--- src/rtl/apb_pkg.sv ---
// rtl/apb_pkg.sv - shared types for the APB requester
package apb_pkg;

  // Transfer phase of the requester FSM.
  typedef enum logic [1:0] {
    ST_IDLE   = 2'd0,
    ST_SETUP  = 2'd1,
    ST_ACCESS = 2'd2,
    ST_RESP   = 2'd3
  } apb_req_state_t;

  // Response status flags; data width stays a module parameter.
  typedef struct packed {
    logic slverr;
    logic timeout;
  } apb_rsp_status_t;

endpackage

--- src/rtl/apb_requester.sv ---
// rtl/apb_requester.sv - single-outstanding APB4 requester with access timeout
module apb_requester
  import apb_pkg::*;
#(
  parameter int G_REGWIDTH   = 32,
  parameter int G_ADDR_WIDTH = 32,
  parameter int G_TIMEOUT    = 16
) (
  input  logic                      clk,
  input  logic                      rst,
  input  logic                      cmd_valid,
  output logic                      cmd_ready,
  input  logic                      cmd_write,
  input  logic [G_ADDR_WIDTH-1:0]   cmd_addr,
  input  logic [G_REGWIDTH-1:0]     cmd_wdata,
  input  logic [G_REGWIDTH/8-1:0]   cmd_strb,
  output logic                      rsp_valid,
  input  logic                      rsp_ready,
  output logic [G_REGWIDTH-1:0]     rsp_rdata,
  output logic                      rsp_slverr,
  output logic                      rsp_timeout,
  output logic                      m_apb_psel,
  output logic                      m_apb_penable,
  output logic                      m_apb_pwrite,
  output logic [G_ADDR_WIDTH-1:0]   m_apb_paddr,
  output logic [G_REGWIDTH-1:0]     m_apb_pwdata,
  output logic [G_REGWIDTH/8-1:0]   m_apb_pstrb,
  input  logic                      m_apb_pready,
  input  logic [G_REGWIDTH-1:0]     m_apb_prdata,
  input  logic                      m_apb_pslverr
);

  localparam int STRB_W  = G_REGWIDTH / 8;
  localparam int CNT_W   = (G_TIMEOUT > 0) ? $clog2(G_TIMEOUT + 1) : 1;
  localparam int TO_LAST = (G_TIMEOUT > 0) ? G_TIMEOUT - 1 : 0;
  localparam logic [CNT_W-1:0] TO_LAST_C = TO_LAST[CNT_W-1:0];

  apb_req_state_t          state;
  logic                    ready_q;
  logic [CNT_W-1:0]        to_cnt;
  apb_rsp_status_t         status_q;
  logic [G_REGWIDTH-1:0]   rdata_q;
  logic                    pwrite_q;
  logic [G_ADDR_WIDTH-1:0] paddr_q;
  logic [G_REGWIDTH-1:0]   pwdata_q;
  logic [STRB_W-1:0]       pstrb_q;
  logic                    timeout_hit;

  // The counter holds the number of ACCESS cycles already spent without
  // pready, so the last allowed cycle is the one where it reads G_TIMEOUT-1.
  assign timeout_hit = (G_TIMEOUT != 0) && (to_cnt == TO_LAST_C);

  // FSM, command capture, timeout counter and response registers.
  always_ff @(posedge clk) begin
    if (rst) begin
      state    <= ST_IDLE;
      ready_q  <= 1'b0;
      to_cnt   <= '0;
      status_q <= '0;
      rdata_q  <= '0;
      pwrite_q <= 1'b0;
      paddr_q  <= '0;
      pwdata_q <= '0;
      pstrb_q  <= '0;
    end else begin
      case (state)
        ST_IDLE: begin
          if (cmd_valid && ready_q) begin
            state    <= ST_SETUP;
            ready_q  <= 1'b0;
            pwrite_q <= cmd_write;
            paddr_q  <= cmd_addr;
            pwdata_q <= cmd_wdata;
            // Reads never drive byte strobes onto the bus.
            pstrb_q  <= cmd_write ? cmd_strb : '0;
          end else begin
            ready_q <= 1'b1;
          end
        end
        ST_SETUP: begin
          state  <= ST_ACCESS;
          to_cnt <= '0;
        end
        ST_ACCESS: begin
          // A real completion beats a timeout landing in the same cycle.
          if (m_apb_pready) begin
            state           <= ST_RESP;
            status_q.slverr  <= m_apb_pslverr;
            status_q.timeout <= 1'b0;
            rdata_q         <= pwrite_q ? '0 : m_apb_prdata;
          end else if (timeout_hit) begin
            state           <= ST_RESP;
            status_q.slverr  <= 1'b1;
            status_q.timeout <= 1'b1;
            rdata_q         <= '0;
          end else begin
            to_cnt <= to_cnt + 1'b1;
          end
        end
        ST_RESP: begin
          if (rsp_ready) begin
            state   <= ST_IDLE;
            ready_q <= 1'b1;
          end
        end
        default: state <= ST_IDLE;
      endcase
    end
  end

  assign cmd_ready     = ready_q;
  assign rsp_valid     = (state == ST_RESP);
  assign rsp_rdata     = rdata_q;
  assign rsp_slverr    = status_q.slverr;
  assign rsp_timeout   = status_q.timeout;
  assign m_apb_psel    = (state == ST_SETUP) || (state == ST_ACCESS);
  assign m_apb_penable = (state == ST_ACCESS);
  assign m_apb_pwrite  = pwrite_q;
  assign m_apb_paddr   = paddr_q;
  assign m_apb_pwdata  = pwdata_q;
  assign m_apb_pstrb   = pstrb_q;

endmodule

--- config.mk ---
export PLATFORM = asap7
export DESIGN_NAME = apb_requester
export DESIGN_NICKNAME = d
export VERILOG_FILES = /design/src/rtl/apb_pkg.sv /design/src/rtl/apb_requester.sv
export SDC_FILE = /design/constraint.sdc
export NUM_CORES = 1
export LEC_CHECK = 0
export CAP_MARGIN = 20
export CORE_UTILIZATION = 47
export CORNER = BC
export CTS_BUF_LIST = BUFx8_ASAP7_75t_R
export CTS_CLUSTER_DIAMETER = 50
export DETAILED_ROUTE_END_ITERATION = 12
export DONT_BUFFER_PORTS = 1
export SYNTH_ARGS = -nofsm -noshare
export SYNTH_HDL_FRONTEND = slang
export SYNTH_SLANG_ARGS = --single-unit
--- constraint.sdc ---
# times in ps, capacitances in fF
create_clock -name clk -period 200 [get_ports clk]
set_input_delay 40 -clock clk [delete_from_list [all_inputs] [get_ports clk]]
set_output_delay 40 -clock clk [all_outputs]
set_load 1 [all_outputs]
**Word level (Yosys, flattened, before mapping)**

Cells that the tools add are included.

- $add $sub $neg: 1
- Equal/unequal tests: 9
- Muxes and demuxes: 16
- Reduce and logical (&&, ||, !) cells: 11

Operators by type and width:

| cell | count |
|---|---|
| 32-bit two-way mux | 3 |
| 2-bit two-way mux | 5 |
| 5-bit two-way mux | 2 |
| 5-bit one-hot mux with 2 select lines | 1 |
| 2-bit one-hot mux with 4 select lines | 1 |
| 2-bit inequality test, second input constant | 3 |
| 2-bit AND reduction | 3 |
| 3-bit AND reduction | 2 |
| 2-bit nonzero test | 3 |
| 5-bit by 1-bit adder with 5-bit output, second input constant | 1 |
| 5-bit by 4-bit equality test with 1-bit output, second input constant | 1 |
| 2-bit equality test, second input constant | 2 |
| 4-bit two-way mux | 1 |
| 3-bit by 1-bit inequality test with 1-bit output, second input constant | 1 |
| 2-bit by 1-bit equality test with 1-bit output, second input constant | 1 |
| 2-bit logical NOT | 1 |
| 1-bit two-way mux | 2 |
| 2-bit by 1-bit inequality test with 1-bit output, second input constant | 1 |
| 1-bit one-hot mux with 2 select lines | 1 |
| 1-bit logical AND | 1 |
| 1-bit logical OR | 1 |

- Bits in registers: 111
- Bits of input ports: 107
- Output and inout bits: 107
- Word-level logic and storage cells: 47

**Logic depth before layout (Yosys ltp)**

- Depth in word-level cells: 4
- Depth in mapped cells: 7
- Depth with buffers taken out: 5

**Worst setup path after synthesis**

No wires, ideal clock.

- Path kind: reg2reg
- Start point: reg state[1]
- End point: reg rdata_q[10] (netlist: rsp_rdata[10])
- Library setup time: 15.2 ps
- Data arrival time: 155.1 ps
- Setup slack: 29.8 ps
- Stages on the path, launching flop included: 8
- Buffers on the path: 2
- Period minus slack after synthesis: 170.2 ps
- Cell sequence: DFFHQNx1 -> BUFx3 -> INVx2 -> NAND2x1 -> INVx2 -> BUFx2 -> AND5x1 -> AO21x1

- Longest elaborated chain between the ends: 2

Ends and longest elaborated chain:

| element | line | RTL |
|---|---|---|
| from (decl) | apb_requester.sv:38 | `apb_req_state_t state;` |
| from (signal assigned) | apb_requester.sv:56 | `state <= ST_IDLE;` |
| from (signal assigned) | apb_requester.sv:69 | `state <= ST_SETUP;` |
| from (signal assigned) | apb_requester.sv:81 | `state <= ST_ACCESS;` |
| 2-bit equality test | apb_requester.sv:66 | `case (state)` |
| 2-bit AND reduction (no source line) | -- |  |
| to (signal assigned) | apb_requester.sv:90 | `rdata_q <= pwrite_q ? '0 : m_apb_prdata;` |
| to (decl) | apb_requester.sv:42 | `logic [G_REGWIDTH-1:0] rdata_q;` |

No other way between the ends.
A chain may end at the register's enable or synchronous reset.

**Final worst setup path**

- Start point: reg state[1]
- End point: reg pwdata_q[20] (netlist: m_apb_pwdata[20])

- Longest elaborated chain between the ends: 2

Ends and longest elaborated chain:

| element | line | RTL |
|---|---|---|
| 2-bit logical NOT | apb_requester.sv:66 |  |
| 2-bit AND reduction (no source line) | -- |  |
| to (signal assigned) | apb_requester.sv:73 | `pwdata_q <= cmd_wdata;` |
| to (decl) | apb_requester.sv:45 | `logic [G_REGWIDTH-1:0] pwdata_q;` |

No other way between the ends.

==> impl_metrics.toml <==
[status]
status = "finished clean"

[power_and_ir_drop]
p_clk_frac = 0.314
power.leakage_uw = 0.0480
irDropWorstVdd_mv = 6.15
power.density_nw_per_um2 = 24000
finalPower_uw = 1750
p_int_uw = 1310
pwr-share-seq = 0.542
p_sw_uw = 440
swShare = 0.252
p_comb_frac = 0.144

[setup_path]
r2r_cells = 6
worstPathArrival_ps = 235
crit_chain = "BUFx3 -> NAND2x1 -> OR3x2 -> BUFx6f -> OR2x2 -> OA211x2"
cp_slowest_cell = "DFFHQNx1"
cp_top_family = "simple AND/OR/NAND/NOR gates"
crit_fanout = 51
setup.worst_path.end_class = "flop"
cp.required_ps = 240
r2r_end = "m_apb_pwdata[20]$_SDFFE_PP0P_"
critical_path_buf_inv_count = 2
slowest_delay_ps = 40
crit_cells = 6
startpoint = "state[1]$_SDFFE_PP0P_"
startpoint_type = "flop"
crit_type = "flop to flop"
worstSetupEndpoint = "m_apb_pwdata[20]$_SDFFE_PP0P_"
reg2reg_from = "state[1]$_SDFFE_PP0P_"
r2r_slack_ps = 5

[floorplan]
num_io_pins = 214
initial_core_util = 0.484
die_x_um = 14.2
dieHeight_um = 14.2
coreArea_sq_um = 144
placement_rows = 44
dieArea_sq_um = 201

[clock_tree]
cts.path.max_buffers = 2
cts-buffers-inserted = 9
htreeDepth = 3
insertion_delay_ps = 43
cts_root_buffer = "BUFx8"
cts.clk_slew.worst_paths_ps = 15
clock-sinks = 111
cts_tree = "built"

[job]
drv_cap = 0

[synthesis]
netlist.area_leader.share = 0.465
ys_warn_count = 1
synth_compound_area_frac = 0.191
synth_nets = 667
syn_inst = 560
synthAdderAreaFrac = 0
synth_area_leaders = "DFFHQNx1 (47%), OA211x2 (12%), OR2x2 (8.7%)"
synth-xor-area-share = 0.00230
yosys.cell_types.count = 23
synth-simple-area-share = 0.217
ys_ff_latch = 111
synth_comb_area_leader = "simple AND/OR/NAND/NOR gates"
syn_avg_cell_area_sq_um = 0.124
ys_seq_area_frac = 0.465
synth_area_sq_um = 69.6
synth_top_area_cell = "DFFHQNx1"

[global_route]
first_global_vias = 4425
gr-total-overflow = 0
grt_usage = 0.0864
grt_max_degree = 55
grt_pass1_wl_mm = 2.19

[sta]
maxSlewViolCount = 0
fin_setup_tns_ps = 0
tightest_slew_ps = 84.1
period_share = 0.975
grt_setup_unrepaired = "no"
fin_crit_ps = 195
slew-limit-headroom = 0.737
fmax_ghz = 5.13
worst_clock_skew_ps = 3.49
setup_viol = 0
hold_viol = 0
final.setup.worst_slack_ps = 4.93

[finish]
antenna_cells = 0
layout_common_cells = "INVx1 (116), DFFHQNx1 (111), OA211x2 (73), OR2x2 (69), AO21x1 (37)"
nNetsFinal = 648
finish.utilization = 0.507
layout.cells.most_common = "INVx1"
drive_gt1_frac = 0.353
area_growth_pct = 4.69
stdcell_count = 634

[routing]
drt_first_pass_iters = 4
vias = 4695
wl_per_cell_um = 2.30
routed_via_density = 7.41
postRouteAntennaNets = 0
drc = 0
drt-initial-drc-count = 104
totalWireLength_mm = 1.46

[placed_design]
post-place-ws_ps = 19.8
dp.cells = 615
post-dp-hpwl_mm = 1.03
globalplace.congestion = 0.567
port_buffers = 0

[min_path]
hold_path.class = "input port to flop"
==> state kept, by name (all words and copies together), names as in the netlist, 2 cells and up <==
register,flops
m_apb_paddr,32
m_apb_pwdata,32
rsp_rdata,32
to_cnt,5
m_apb_pstrb,4
state,2
==> layout make-up <==
type / count / area (sq um)
multi-input cells: 285 / 28.6
flip-flops and latches: 111 / 32.4
well taps: 88 / 2.57
clock inverters: 5 / 0.379
clock buffers: 11 / 1.92
inverters: 119 / 5.25
fillers: 774 / 70.8
repair buffers: 15 / 1.76
==> cell usage after synthesis <==
master	instances
OA211x2	73
OR5x1	2
XOR2x2	1
DFFHQNx1	111
AO21x1	37
OAI21x1	3
BUFx3	11
OA21x2	9
INVx1	117
AOI21x1	1
OR2x2	69
NAND2x1	3
NOR2x1	33
INVx2	2
OR3x2	1
BUFx2	34
AND3x1	6
OR4x1	3
AOI211x1	1
OR3x1	4
AND5x1	32
AND4x1	2
AND2x2	5
==> what timing repair did <==
action / CTS / global route
endpoints found under the setup margin: 1 / 1
endpoints found under the hold margin: 2 / 0
hold buffers: 1 / 0
setup buffers: 1 / 1
pin swaps: 0 / 2
resized for setup: 2 / 1
==> metal layers <==
layer	routed length, um	vias to the layer above	GRT usage
M1	-	1802	-
M2	532	2381	0.187
M3	567	363	0.144
M4	190	149	0.0421
M5	166	0	0.0580
M6	0	0	0
M7	0	-	0
==> worst min path at each step <==
stage	start	endpoint	depth (start not counted)
floorplan	rsp_slverr$_SDFFE_PP0P_	rsp_slverr$_SDFFE_PP0P_	1
global placement	rst	state[0]$_SDFFE_PP0P_	1
detailed placement	rst	state[0]$_SDFFE_PP0P_	1
CTS	rst	to_cnt[3]$_SDFFE_PP0P_	2
global route	rst	rsp_rdata[3]$_SDFFE_PP0P_	2
finish	rst	rsp_rdata[3]$_SDFFE_PP0P_	2
==> per-stage QoR <==
step           hold WS, ps  area (sq um)
2_1_floorplan         39.1          69.6
6_report              6.18          72.9
3_3_place_gp          39.2          70.1
3_5_place_dp          39.2          70.1
4_1_cts               3.83          72.7
5_1_grt               3.30          72.9
==> power groups by stage <==
stage | combinational, uW | sequential (uW) | clock, uW
finish | 252 | 948 | 549
global route | 266 | 950 | 580
CTS | 253 | 948 | 558
detailed placement | 249 | 976 | 0
global placement | 248 | 976 | 0
floorplan | 242 | 975 | 0
==> cell families (layout without fill, tap and decap cells) <==
family / after synthesis / count (layout)
buf+inv: 164 / 150
xor+xnor: 1 / 1
simple gates: 160 / 160
compound gates: 124 / 124
flops: 111 / 111
Power figures use the tool's default switching activity.
